<file path="src/rtl/lpif_phy_endpoint.sv">
// lpif_phy_endpoint: PHY-side LPIF endpoint.
// It terminates the link-layer transmit stream into a DEPTH-entry FIFO that
// feeds the logical PHY. It also runs the LPIF link-state machine, which covers
// the L1 stall handshake, L1 exit, retrain and link reset.
// Optional feature: define LPIF_CG_EN to add the ex_cg_req/ex_cg_ack clock-gate
// exit handshake.
module lpif_phy_endpoint #(
    parameter int NBYTES         = 4,
    parameter int PL_NVLD        = 1,
    parameter int DEPTH          = 4,
    parameter int RETRAIN_CYCLES = 16,
    parameter int L1_EXIT_CYCLES = 8
) (
    input  logic                  PCLK,
    input  logic                  reset,
    input  logic [NBYTES*8-1:0]   lp_data,
    input  logic [PL_NVLD-1:0]    lp_valid,
    input  logic                  lp_irdy,
    output logic                  pl_trdy,
    input  logic [3:0]            state_req,
    output logic [3:0]            state_sts,
    output logic                  stall_req,
    input  logic                  stall_ack,
    input  logic                  phy_ready,
    input  logic                  phy_retrain,
    output logic                  link_up,
    output logic                  phyinl1,
    output logic                  phyinrecenter,
    output logic [NBYTES*8-1:0]   tx_data,
    output logic [PL_NVLD-1:0]    tx_valid_bits,
    output logic                  tx_vld,
    input  logic                  tx_ready
`ifdef LPIF_CG_EN
    ,
    input  logic                  ex_cg_req,
    output logic                  ex_cg_ack
`endif
);

    localparam int AW      = (DEPTH > 1) ? $clog2(DEPTH) : 1;
    localparam int DW      = NBYTES * 8;
    localparam int EW      = DW + PL_NVLD;
    localparam int CNT_MAX = (RETRAIN_CYCLES > L1_EXIT_CYCLES) ? RETRAIN_CYCLES : L1_EXIT_CYCLES;
    localparam int CW      = ($clog2(CNT_MAX) < 1) ? 1 : $clog2(CNT_MAX);

    localparam logic [CW-1:0] RT_LOAD    = CW'(RETRAIN_CYCLES - 1);
    localparam logic [CW-1:0] EX_LOAD    = CW'(L1_EXIT_CYCLES - 1);
    localparam logic [AW:0]   FIFO_DEPTH = (AW + 1)'(DEPTH);

    localparam logic [3:0] REQ_NOP    = 4'b0000;
    localparam logic [3:0] REQ_ACTIVE = 4'b0001;
    localparam logic [3:0] REQ_L1     = 4'b0100;
    localparam logic [3:0] REQ_LRST   = 4'b1001;

    localparam logic [3:0] STS_RESET   = 4'b0000;
    localparam logic [3:0] STS_ACTIVE  = 4'b0001;
    localparam logic [3:0] STS_L1      = 4'b0100;
    localparam logic [3:0] STS_RETRAIN = 4'b1011;

    typedef enum logic [2:0] {
        ST_RESET   = 3'd0,
        ST_ACTIVE  = 3'd1,
        ST_STALL   = 3'd2,
        ST_L1      = 3'd3,
        ST_EXIT    = 3'd4,
        ST_RETRAIN = 3'd5
    } state_t;

    state_t        state_q, state_d;
    logic [CW-1:0] timer_q, timer_d;

    logic [AW-1:0] wr_ptr_q, rd_ptr_q;
    logic [AW:0]   count_q;
    logic [EW-1:0] mem_q [DEPTH];
    logic [EW-1:0] head;

    logic link_reset;
    logic push;
    logic pop;
    logic cg_wake;

    // A link-reset request takes priority in every state and also flushes the FIFO.
    assign link_reset = (state_req == REQ_LRST);
    assign push       = lp_irdy && pl_trdy;
    assign pop        = tx_vld && tx_ready;

`ifdef LPIF_CG_EN
    assign cg_wake = ex_cg_req;
`else
    assign cg_wake = 1'b0;
`endif

    // State register, together with the shared EXIT/RETRAIN down-counter.
    always_ff @(posedge PCLK or posedge reset) begin
        if (reset) begin
            state_q <= ST_RESET;
            timer_q <= '0;
        end else begin
            state_q <= state_d;
            timer_q <= timer_d;
        end
    end

    // Next-state logic. Requests that are not listed for a state are ignored.
    always_comb begin
        state_d = state_q;
        timer_d = timer_q;
        if (link_reset) begin
            state_d = ST_RESET;
        end else begin
            case (state_q)
                ST_RESET: begin
                    if (state_req == REQ_ACTIVE && phy_ready) begin
                        state_d = ST_ACTIVE;
                    end
                end
                ST_ACTIVE: begin
                    if (phy_retrain) begin
                        state_d = ST_RETRAIN;
                        timer_d = RT_LOAD;
                    end else if (state_req == REQ_L1) begin
                        state_d = ST_STALL;
                    end
                end
                ST_STALL: begin
                    // L1 is entered only once the link layer has acked and every queued beat has left.
                    if (stall_ack && count_q == '0) begin
                        state_d = ST_L1;
                    end
                end
                ST_L1: begin
                    if (state_req == REQ_ACTIVE || cg_wake) begin
                        state_d = ST_EXIT;
                        timer_d = EX_LOAD;
                    end
                end
                ST_EXIT, ST_RETRAIN: begin
                    if (timer_q == '0) begin
                        state_d = ST_ACTIVE;
                    end else begin
                        timer_d = timer_q - 1'b1;
                    end
                end
                default: begin
                    state_d = ST_RESET;
                end
            endcase
        end
    end

    // Status outputs, decoded from the state register.
    always_comb begin
        state_sts     = STS_RESET;
        link_up       = 1'b0;
        phyinl1       = 1'b0;
        phyinrecenter = 1'b0;
        stall_req     = 1'b0;
        pl_trdy       = 1'b0;
        case (state_q)
            ST_ACTIVE: begin
                state_sts = STS_ACTIVE;
                link_up   = 1'b1;
                // Full means not ready, even if a pop happens in the same cycle.
                pl_trdy   = (count_q < FIFO_DEPTH);
            end
            ST_STALL: begin
                state_sts = STS_ACTIVE;
                link_up   = 1'b1;
                stall_req = 1'b1;
            end
            ST_L1: begin
                state_sts = STS_L1;
                phyinl1   = 1'b1;
            end
            ST_EXIT, ST_RETRAIN: begin
                state_sts     = STS_RETRAIN;
                link_up       = 1'b1;
                phyinrecenter = 1'b1;
            end
            default: begin
                state_sts = STS_RESET;
            end
        endcase
    end

    // FIFO pointers and occupancy. A link reset flushes everything that is queued.
    always_ff @(posedge PCLK or posedge reset) begin
        if (reset) begin
            wr_ptr_q <= '0;
            rd_ptr_q <= '0;
            count_q  <= '0;
        end else if (link_reset) begin
            wr_ptr_q <= '0;
            rd_ptr_q <= '0;
            count_q  <= '0;
        end else begin
            if (push) begin
                wr_ptr_q <= wr_ptr_q + 1'b1;
            end
            if (pop) begin
                rd_ptr_q <= rd_ptr_q + 1'b1;
            end
            case ({push, pop})
                2'b10:   count_q <= count_q + 1'b1;
                2'b01:   count_q <= count_q - 1'b1;
                default: count_q <= count_q;
            endcase
        end
    end

    // FIFO storage. Each entry holds the data and its valid bits; the storage itself needs no reset.
    always_ff @(posedge PCLK) begin
        if (push) begin
            mem_q[wr_ptr_q] <= {lp_valid, lp_data};
        end
    end

    // The head entry appears on tx_* in the cycle after the push. The outputs read zero while the FIFO is empty.
    always_comb begin
        head          = mem_q[rd_ptr_q];
        tx_vld        = (count_q != '0);
        tx_data       = tx_vld ? head[DW-1:0] : '0;
        tx_valid_bits = tx_vld ? head[EW-1:DW] : '0;
    end

`ifdef LPIF_CG_EN
    logic ex_cg_ack_q;

    // Clock-gate acknowledge. It is granted directly in RESET or ACTIVE.
    // When the request woke the link from L1, the grant waits for EXIT to return to ACTIVE.
    // The acknowledge drops once the request is withdrawn.
    always_ff @(posedge PCLK or posedge reset) begin
        if (reset) begin
            ex_cg_ack_q <= 1'b0;
        end else if (!ex_cg_req) begin
            ex_cg_ack_q <= 1'b0;
        end else if (state_q == ST_RESET || state_q == ST_ACTIVE) begin
            ex_cg_ack_q <= 1'b1;
        end else if (state_q == ST_EXIT && state_d == ST_ACTIVE) begin
            ex_cg_ack_q <= 1'b1;
        end
    end

    assign ex_cg_ack = ex_cg_ack_q;
`endif

endmodule

</file>
<file path="config.mk">
export PLATFORM = asap7
export DESIGN_NAME = lpif_phy_endpoint
export DESIGN_NICKNAME = d
export VERILOG_FILES = /design/src/rtl/lpif_phy_endpoint.sv
export SDC_FILE = /design/constraint.sdc
export NUM_CORES = 1
export LEC_CHECK = 0
export ABC_AREA = 1
export BUFFER_PORTS_ARGS = -buffer_cell BUFx2_ASAP7_75t_R
export CAP_MARGIN = 20
export CORE_MARGIN = 2
export CORE_UTILIZATION = 60
export CORNER = TC
export CTS_BUF_LIST = BUFx8_ASAP7_75t_R
export DETAILED_ROUTE_END_ITERATION = 7
export GPL_ROUTABILITY_DRIVEN = 0
export HOLD_SLACK_MARGIN = 10.0
export PLACE_DENSITY = 0.91
export REMOVE_ABC_BUFFERS = 1
export SLEW_MARGIN = 10
export SYNTH_ARGS = -nofsm -noshare
export SYNTH_HDL_FRONTEND = slang
export SYNTH_SLANG_ARGS = --single-unit
</file>
<file path="constraint.sdc">
# times in ps, capacitances in fF
create_clock -name PCLK -period 360 [get_ports PCLK]
set_clock_uncertainty 5 [all_clocks]
set_input_delay 18 -clock PCLK [delete_from_list [all_inputs] [get_ports PCLK]]
set_output_delay 18 -clock PCLK [all_outputs]
set_load 5 [all_outputs]
</file>
==> qor.yml, run 1 <==
run_status:
  status: "complete, no violations"
critical_path:
  startpoint_type: "flop"
  endpoint_kind: "primary output"
  crit_slowest_cell: "DFFASRHQNx1"
  max_stage_delay_ps: 76
  path_buf_inv: 4
  crit_chain: "NAND3x1 > BUFx3 > INVx3 > BUFx6f > AOI21x1 > BUFx2"
  crit_type: "reg2out"
  r2r_start: "state_q[0]"
  crit_arrival_ps: 329
  r2r_end: "count_q[2]"
  r2r_cells: 11
  critPathRequiredTime_ps: 337
  path_max_fanout: 13
  r2r_slack_ps: 20
  critPathTopFamily: "buffers and inverters"
sta:
  setup_tns_ps: 0
  worst_pin_slew_ps: 121
  period_needed_ps: 352
  finalWorstSetupSlack_ps: 7.66
  setup_viol: 0
  hold_viol_final: 0
  fmax_mhz: 2840
  slew_violations: 0
  finalCritPeriodShare_pct: 97.9
  relSlewSlack_pct: 62.2
  grt_setup_unrepaired: "no"
cts:
  cts_tree: "built"
  cts_buffer_depth: 2
  clk_latency_ps: 64
  cts-buffers-inserted: 17
  cts_root_buf: "BUFx8"
  clock-sinks: 146
  clk_pin_slew_ps: 15
  htreeDepth: 4
synth:
  ys_ff_latch: 146
  yosysTopAreaCell: "DFFHQNx1"
  avgSynthCellArea_sq_um: 0.132
  yosysUniqueCellTypes: 25
  yosys-top-cells-area: "DFFHQNx1 (37%), AO21x1 (17%), OAI21x1 (16%)"
  ys_seq_area_share_pct: 41.7
  synth_top_cell_area_share_pct: 36.6
  netlist_area_sq_um: 105
  synthCells: 793
  ys_warn_count: 1
grt:
  grt_usage_pct: 8.83
  grt_first_pass_wirelength_um: 3500
  grt_max_degree: 57
  grt_pass1_vias: 7431
  grt_overflow: 0
power:
  max-vdd-ir-drop_v: 0.00625
  p_leak_uw: 0.103
  power.density_nw_per_um2: 23900
finish:
  drive_gt1_share_pct: 28.5
  antennaDiodeCount: 0
  utilization_pct: 73.3
  layout_common_cells: "BUFx2 (210), AO21x1 (205), OAI21x1 (147)"
  layout_commonest_cell: "BUFx2"
  stdcell_area_sq_um: 125
  num-nets-final: 1044
  fillerInstances: 770
  area_growth_pct: 19.1
die:
  die_width_um: 17.2
  pin_count: 87
  die_y_um: 17.2
  die_area_sq_um: 297
  rows: 48
  core_sq_um: 171
  start_util_pct: 61.5
drt:
  firstDrtPassIters: 4
  num_vias: 7782
  drc: 0
  via_per_inst: 7.02
  detail_route.iter0.violations: 184
  routed_wl_um: 2150
  ant_nets: 0
  post_drt_wl_per_cell_um: 1.94
place:
  hpwl_um: 1420
  post-place-ws_ps: 24.0
  port_buffers: 86
  postPlaceCellArea_sq_um: 111
min_path:
  hold_class: "in2async"
run:
  drv_cap: 0
## tightest hold or removal path, cell delays in order
cell and delay (ps):
BUFx2 15, BUFx2 17, BUFx2 17, INVx1 48
## cell families (layout without fill, tap and decap cells)
family,count (synthesis),after routing,synth area share [%]
other,1,14,0.0416
buffers and inverters,125,331,8.48
xor gates and xnor gates,1,1,0.153
DFF,146,146,41.7
and+or+nand+nor,130,130,12.0
adders and majority gates,1,1,0.194
AOI/OAI and AO/OA,389,389,37.5
## cells in the mapped netlist
| cell type | count |
|---|---|
| AND2x2 | 4 |
| AND3x1 | 6 |
| AO21x1 | 205 |
| AOI21x1 | 35 |
| BUFx12f | 4 |
| BUFx2 | 43 |
| BUFx3 | 8 |
| BUFx6f | 9 |
| DFFASRHQNx1 | 14 |
| DFFHQNx1 | 132 |
| FAx1 | 1 |
| INVx1 | 58 |
| INVx2 | 3 |
| NAND2x1 | 89 |
| NAND2x2 | 3 |
| NAND3x1 | 8 |
| NAND3x2 | 1 |
| NOR2x1 | 12 |
| NOR2x2 | 4 |
| OA21x2 | 2 |
| OAI21x1 | 147 |
| OR3x1 | 2 |
| OR4x1 | 1 |
| TIEHIx1 | 1 |
| XOR2x2 | 1 |
## through the flow
| step | std cells | hold slack (ps) | total power (uW) |
|---|---|---|---|
| detailed placement | 951 | 43.8 | 2580 |
| global placement | 951 | 43.1 | 2560 |
| floorplan | 742 | 20.5 | 2270 |
| finish | 1108 | 8.71 | 2990 |
| global route | 1108 | 10.2 | 3090 |
| CTS | 1104 | 10.1 | 2990 |
## state kept, by name, indices dropped and copies added (netlist names)
name and flops:
state_q 3, count_q 3, timer_q 4, wr_ptr_q 2, mem_q 132, rd_ptr_q 2
## routing by layer
layer  GRT usage [%]  vias up  wire [um]
M7                 0        -          0
M6                 0        0          0
M5              2.61        0         62
M4              2.80       68        228
M3              18.6      485       1120
M2              18.7     4162        739
M1                 -     3067          -
## layout make-up
cell class | count | area (sq um) | area share [%]
Clock buffer | 22 | 3.85 | 3.08
Clock inverter | 10 | 0.700 | 0.559
Inverter | 61 | 2.76 | 2.20
Multi-Input combinational cell | 521 | 52.3 | 41.8
Sequential cell | 146 | 43.8 | 35.0
Tap cell | 96 | 2.80 | 2.24
Tie cell | 14 | 0.612 | 0.489
Timing Repair Buffer | 238 | 18.3 | 14.6
## report_power, final
| part | total [uW] | leakage, uW | switching [uW] | internal, uW |
|---|---|---|---|---|
| Sequential | 1070 | 0.0323 | 164 | 904 |
| Clock | 394 | 0.00597 | 179 | 215 |
| Combinational | 1530 | 0.0643 | 882 | 645 |
## what timing repair did
item                                   CTS  global route
hold buffers                           120             4
resized for setup                        0             1
endpoints found under the hold margin  152             6
setup buffers                            1             0
setup endpoints to repair               13            22
## how the worst max path moves through the flow
stage / startpoint / to / slack [ps] / depth (start not counted)
global placement: state_q[0] / count_q[2] / 28 / 11
detailed placement: state_q[0] / count_q[2] / 24 / 11
finish: count_q[1] / tx_data[22] / 8 / 6
global route: count_q[1] / tx_data[9] / 1 / 6
floorplan: wr_ptr_q[1] / mem_q[2][0] / -306 / 4
CTS: count_q[1] / tx_data[29] / 0.2 / 6
Note: power is estimated with default switching activity, not from simulation.
==> inputs of run 2 (changes only) <==
--- a/config.mk
+++ b/config.mk
@@ -5,7 +5,6 @@
 export SDC_FILE = /design/constraint.sdc
 export NUM_CORES = 1
 export LEC_CHECK = 0
-export ABC_AREA = 1
 export BUFFER_PORTS_ARGS = -buffer_cell BUFx2_ASAP7_75t_R
 export CAP_MARGIN = 20
 export CORE_MARGIN = 2
@@ -17,7 +16,7 @@
 export HOLD_SLACK_MARGIN = 10.0
 export PLACE_DENSITY = 0.91
 export REMOVE_ABC_BUFFERS = 1
-export SLEW_MARGIN = 10
+export SLEW_MARGIN = 20
 export SYNTH_ARGS = -nofsm -noshare
 export SYNTH_HDL_FRONTEND = slang
 export SYNTH_SLANG_ARGS = --single-unit
==> run 2 against run 1 <==
Against the previous run: critical endpoint is now tx_data[31]; largest power group unchanged; non-clock buffer count is 11 lower; register-to-register slack better by 3 ps; cell count is 1.2% lower; wire length is 5.9% lower; the run now ends with setup timing unresolved; global-route usage is 0.47 points lower.
==> qor.yml, run 2 <==
critical_path:
  r2r_slack_ps: 23  # was 20 ps
  crit_arrival_ps: 345  # was 329 ps
  cp-startpoint: "rd_ptr_q[0]"  # was count_q[1]
  r2r_end: "mem_q[2][25]"  # was count_q[2]
  crit_end: "tx_data[31]"  # was tx_data[22]
  crit_type: "reg2out"  # unchanged
  endpoint_kind: "primary output"  # unchanged
  r2r_cells: 7  # was 11
  r2r_start: "state_q[0]"  # unchanged
  startpoint_type: "flop"  # unchanged
  path_max_fanout: 80  # was 13
  critPathRequiredTime_ps: 337  # about the same
power:
  p_leak_uw: 0.0986  # was 0.103 uW
  power.density_nw_per_um2: 24500  # was 23900 nW/um^2
  max-vdd-ir-drop_v: 0.00645  # was 0.00625 V
die:
  die_y_um: 17.1  # was 17.2 um
  pin_count: 87  # unchanged
  die_width_um: 17.1  # was 17.2 um
  start_util_pct: 62.2  # was 61.5%
  core_sq_um: 164  # was 171 sq um
  rows: 47  # was 48
  die_area_sq_um: 291  # was 297 sq um
sta:
  finalWorstSetupSlack_ps: -7.90  # was 7.66 ps
  period_needed_ps: 368  # was 352 ps
  hold_viol_final: 0  # unchanged
  relSlewSlack_pct: 43.4  # was 62.2%
  finalCritPeriodShare_pct: 102  # was 97.9%
  setup_viol: 6  # was 0
  hold_ws_ps: 13.0  # was 8.71 ps
  slew_violations: 0  # unchanged
  worst_pin_slew_ps: 181  # was 121 ps
  fmax_mhz: 2720  # was 2840 MHz
  setup_tns_ps: -21.8  # was 0 ps
synth:
  ys_seq_area_share_pct: 42.8  # was 41.7%
  yosysTopAreaCell: "DFFHQNx1"  # unchanged
  synth_common_cells: "NOR2x1 (137), DFFHQNx1 (132), AO21x1 (104)"  # was AO21x1 (205), OAI21x1 (147), DFFHQNx1 (132)
  synth_most_common_cell: "NOR2x1"  # was AO21x1
  ys_ff_latch: 146  # unchanged
  synth_top_cell_area_share_pct: 37.6  # was 36.6%
  avgSynthCellArea_sq_um: 0.129  # was 0.132 sq um
  synth_top_flop_cell: "DFFHQNx1"  # unchanged
  yosys-top-cells-area: "DFFHQNx1 (38%), NOR2x1 (12%), AO21x1 (8.9%)"  # was DFFHQNx1 (37%), AO21x1 (17%), OAI21x1 (16%)
  yosysUniqueCellTypes: 35  # was 25
  ys_warn_count: 1  # unchanged
  netlist_area_sq_um: 102  # was 105 sq um
  synthCells: 791  # was 793
  synthArstFlopShare_pct: 9.59  # unchanged
drt:
  firstDrtPassIters: 4  # unchanged
  num_vias: 7387  # was 7782
  detail_route.iter0.violations: 188  # was 184
  drc: 0  # unchanged
  via_per_inst: 6.75  # was 7.02
  ant_nets: 0  # unchanged
  post_drt_wl_per_cell_um: 1.85  # was 1.94 um
  routed_wl_um: 2030  # was 2150 um
min_path:
  hold_class: "in2reg"  # was in2async
  holdPathStages: 4
  hp-start: "lp_data[17]"
run:
  drv_cap: 0  # unchanged
finish:
  drive_gt1_share_pct: 41.2  # was 28.5%
  top_regs: "mem_q x132, timer_q x4"  # unchanged
  layout_common_cells: "BUFx2 (208), NOR2x1 (137), DFFHQNx1 (132)"  # was BUFx2 (210), AO21x1 (205), OAI21x1 (147)
  num-nets-final: 1036  # was 1044
  layout_commonest_cell: "BUFx2"  # unchanged
  antennaDiodeCount: 0  # unchanged
  area_growth_pct: 18.4  # was 19.1%
  utilization_pct: 73.6  # was 73.3%
  largest_reg_flops: 132  # unchanged
  largest_register: "mem_q"  # unchanged
cts:
  htreeDepth: 4  # unchanged
  cts_setup_buffers: 0  # was 1
  cts_root_buf: "BUFx8"  # unchanged
  cts_tree: "built"  # unchanged
  clk_latency_ps: 62  # was 64 ps
  cts_buffer_depth: 2  # unchanged
  cts-buffers-inserted: 17  # unchanged
  clk_pin_slew_ps: 18  # was 15 ps
  clock-sinks: 146  # unchanged
place:
  hpwl_um: 1230  # was 1420 um
  post-place-ws_ps: 44.3  # was 24.0 ps
  port_buffers: 86  # unchanged
grt:
  grt_pass1_vias: 6919  # was 7431
  grt_first_pass_wirelength_um: 3180  # was 3500 um
  grt_max_degree: 81  # was 57
  grt_overflow: 0  # unchanged
  grt_usage_pct: 8.37  # was 8.83%
run_status:
  failed_checks: "setup timing"
  status: "complete, but fails checks"  # was complete, no violations
==> run 2: through the flow <==
step	power [uW]	instances	instance area [sq um]
final	2970	1095	121
after global routing	3070	1095	121
after CTS	2960	1087	120
after detailed placement	2550	944	108
after global placement	2530	944	108
after floorplan	2240	745	96.8
==> run 2: final cells by class <==
type,instances,area [sq um]
Tap cell,94,2.74
Tie cell,14,0.612
Fill cell,728,43.4
Multi-Input combinational cell,498,48.6
Sequential cell,146,43.8
Clock inverter,11,0.816
Inverter,87,3.83
Clock buffer,18,3.15
Timing Repair Buffer,227,17.5
==> run 2: worst min path at each step <==
stage | to | slack [ps]
floorplan | count_q[0] | 21
global placement | mem_q[1][30] | 43
detailed placement | mem_q[3][8] | 43
CTS | mem_q[3][28] | 10
global route | mem_q[3][20] | 10
finish | mem_q[0][17] | 13
==> run 2: kinds of logic after synthesis <==
kind of cell	share of synthesized area [%]
AO/OA/AOI/OAI	24.8
XOR/XNOR	0.784
adder cells (fa/ha/maj)	0.200
buffers and inverters	9.60
flip-flops	42.8
other	0.0428
AND/OR/NAND/NOR	21.7
==> run 2: where the power goes <==
group	switching, uW	internal [uW]	total [uW]
sequential	187	877	1060
clock	178	180	358
combinational	763	786	1550
==> run 2: critical path, stage by stage, from the launching register on <==
cell and delay (ps):
DFFASRHQNx1 69, BUFx6f 42, NAND2x1 42, OA211x2 34, OA21x2 23, BUFx2 28
==> run 2: timing repair <==
action                     in CTS  in global routing
hold endpoints to repair      149                 20
setup endpoints to repair       0                 11
resized for setup               0                  1
hold buffers                  114                  8
==> run 2: layer usage <==
layer	vias up	routed length, um	GRT usage, %
M5	0	52	1.99
M4	59	217	3.36
M3	398	1030	18.0
M7	-	0	0
M6	0	0	0
M2	3941	729	17.1
M1	2989	-	-
==> inputs of run 3 (changes only) <==
==> constraint.sdc (replaced) <==
# times in ps, capacitances in fF
create_clock -name PCLK -period 360 [get_ports PCLK]
set_clock_uncertainty 5 [all_clocks]
set_input_delay 72 -clock PCLK [delete_from_list [all_inputs] [get_ports PCLK]]
set_output_delay 72 -clock PCLK [all_outputs]
set_load 5 [all_outputs]
==> run 3 against run 2 <==
Against the previous run: the flow still finishes with violations (setup timing); hold slack better by 16 ps; combinational power increased by 15%; fmax fell by 0.76%; sequential power barely moved; via count down 3.9%; clock-buffer cell count grew 1; core utilization is 1.4 points lower; setup slack lost 2.8 ps; first-iteration DRC count grew 4.3%; register-to-register slack improved by 12 ps; wire length is 3.9% higher; largest power group unchanged.
==> qor.yml, run 3 (synthesized netlist as in run 2, its figures left out) <==
run_status:
  status: "complete, but fails checks"  # unchanged
  failed_checks: "setup timing"  # unchanged
drt:
  post_drt_wl_per_cell_um: 2.12  # was 1.85 um
  num_vias: 7097  # was 7387
  detail_route.iter0.violations: 196  # was 188
  via_per_inst: 7.16  # was 6.75
  firstDrtPassIters: 4  # unchanged
  wl_m2_um: 771  # was 729 um
  drc: 0  # unchanged
  m4_length_um: 282  # was 217 um
  m3_wirelength_um: 971  # was 1030 um
  ant_nets: 0  # unchanged
  routed_wl_um: 2110  # was 2030 um
min_path:
  hold_class: "in2reg"  # unchanged
  hp-start: "lp_data[26]"  # was lp_data[17]
place:
  port_buffers: 86  # unchanged
  hpwl_um: 1250  # was 1230 um
  post-place-ws_ps: 42.4  # was 44.3 ps
critical_path:
  max_stage_delay_ps: 71  # was 69 ps
  crit_arrival_ps: 294  # was 345 ps
  cp-startpoint: "rd_ptr_q[0]"  # unchanged
  crit_chain: "BUFx3 > BUFx16f > NAND2x1 > OA211x2 > OA21x2 > BUFx3"  # was BUFx6f > NAND2x1 > OA211x2 > OA21x2 > BUFx2
  cpMostUsedCell: "BUFx3"
  critPathRequiredTime_ps: 283  # was 337 ps
  crit_type: "reg2out"  # unchanged
  endpoint_kind: "primary output"  # unchanged
  path_max_fanout: 8  # was 80
  r2r_start: "state_q[0]"  # unchanged
  startpoint_type: "flop"  # unchanged
  crit_slowest_cell: "DFFASRHQNx1"  # unchanged
cts:
  cts-buffers-inserted: 17  # unchanged
  clk_latency_ps: 63  # was 62 ps
  htreeDepth: 4  # unchanged
  clk_pin_slew_ps: 16  # was 18 ps
  cts_root_buf: "BUFx8"  # unchanged
  clock-sinks: 146  # unchanged
  cts_hold_buf: 0  # was 114
  cts_buffer_depth: 2  # unchanged
  cts_tree: "built"  # unchanged
finish:
  ff_latch_area_sq_um: 43.8  # unchanged
  fillerInstances: 788  # was 728
  antennaDiodeCount: 0  # unchanged
  largest_reg_flops: 132  # unchanged
  largest_register: "mem_q"  # unchanged
  area_growth_pct: 16.1  # was 18.4%
  multi_input_area_sq_um: 49.3  # was 48.6 sq um
  layout_common_cells: "NOR2x1 (137), DFFHQNx1 (132), AO21x1 (104)"  # was BUFx2 (208), NOR2x1 (137), DFFHQNx1 (132)
  num-nets-final: 929  # was 1036
  drive_gt1_share_pct: 35.5  # was 41.2%
  top_regs: "mem_q x132, timer_q x4"  # unchanged
  layout_commonest_cell: "NOR2x1"  # was BUFx2
sta:
  grt_setup_unrepaired: "yes"
  finalCritPeriodShare_pct: 103  # was 102%
  relSlewSlack_pct: 63.3  # was 43.4%
  hold_viol_final: 0  # unchanged
  finalWorstSetupSlack_ps: -10.7  # was -7.90 ps
  slew_violations: 0  # unchanged
  worst_pin_slew_ps: 118  # was 181 ps
  setup_viol: 28  # was 6
  period_needed_ps: 371  # was 368 ps
  fmax_mhz: 2700  # was 2720 MHz
grt:
  grt_usage_pct: 8.78  # was 8.37%
  grt_pass1_vias: 6441  # was 6919
  grt_overflow: 0  # unchanged
  grt_max_degree: 36  # was 81
  grt_first_pass_wirelength_um: 3260  # was 3180 um
power:
  power_uw: 3210  # was 2970 uW
  clkPwrFrac_pct: 11.4  # was 12.0%
  internal_power_uw: 2020  # was 1840 uW
  switchingPower_uw: 1190  # was 1130 uW
  max-vdd-ir-drop_v: 0.00593  # was 0.00645 V
  power_frac_comb_pct: 55.4  # was 52.1%
  power.density_nw_per_um2: 27100  # was 24500 nW/um^2
  switching_share_pct: 37.0  # was 38.0%
  power_frac_seq_pct: 33.3  # was 35.8%
  p_leak_uw: 0.100  # was 0.0986 uW
die:
  die_width_um: 17.1  # unchanged
  die_y_um: 17.1  # unchanged
  core_sq_um: 164  # unchanged
  die_area_sq_um: 291  # unchanged
  pin_count: 87  # unchanged
  start_util_pct: 62.2  # unchanged
  rows: 47  # unchanged
run:
  drv_cap: 0  # unchanged
run 3: cell types whose count changed in the layout (fill, tap and decap cells not counted):
cell,previous run,this run
INVx5,1,0
BUFx24,0,1
INVx1,87,89
BUFx8,18,19
NAND2x2,1,13
INVx3,3,6
BUFx2,208,53
BUFx3,8,15
INVx4,4,2
NAND2x1,68,56
BUFx6f,11,37
BUFx4f,0,5
BUFx16f,0,4
BUFx12f,0,5
run 3: cell type report:
cell class              instances  share of cell area, %
tie cells                      14                  0.516
well taps                      94                   2.31
clock buffers                  19                   2.80
multi-input cells             498                   41.6
inverters                      87                   3.23
repair buffers                120                   12.0
clock inverters                13                  0.713
flip-flops and latches        146                   36.9
run 3: worst paths after layout:
path | to | slack [ps] | cells past startpoint
setup / recovery | tx_data[19] | -11 | 6
hold / removal | mem_q[0][26] | 29 | 2
hold reg to reg | timer_q[2] | 56 | 1
max in group asynchronous | rd_ptr_q[1] | 294 | 2
min in group asynchronous | state_q[0] | 30 | 2
setup reg to reg | count_q[2] | 35 | 7
run 3: power by group through the flow:
stage / Sequential, uW / Clock, uW / Combinational, uW
after floorplan: 1120 / 0 / 1120
after global placement: 1070 / 0 / 1480
after detailed placement: 1080 / 0 / 1490
after CTS: 1060 / 366 / 1770
after global routing: 1080 / 381 / 1850
final: 1070 / 365 / 1780
run 3: repair_timing:
action / in CTS / in global routing
resized for setup: 104 / 7
setup buffers: 5 / 0
cloned: 11 / 0
endpoints found under the setup margin: 34 / 33
pin swaps: 8 / 10
run 3: critical path: cells and delay by family, from the launching register on:
family,cells,cell delay (ps)
buffers and inverters,3,85
AND/OR/NAND/NOR,1,8
flip-flops,1,71
AO/OA/AOI/OAI,2,62
run 3: per-layer routing:
metal	up-vias	global-route usage (%)
M1	2778	-
M2	3766	19.8
M3	476	16.7
M4	73	3.76
M5	4	2.69
M6	0	0
M7	-	0
run 3: metrics by stage:
stage / utilization [%] / setup TNS, ps / cell area (sq um) / hold WS (ps) / instances
floorplan: - / -11245 / 96.8 / 53.0 / 745
global placement: 66.0 / 0 / 109 / 54.7 / 944
detailed placement: 66.0 / 0 / 109 / 56.2 / 944
CTS: 71.9 / -119 / 118 / 28.1 / 991
global route: 72.2 / -499 / 119 / 26.2 / 991
finish: 72.2 / -190 / 119 / 29.0 / 991
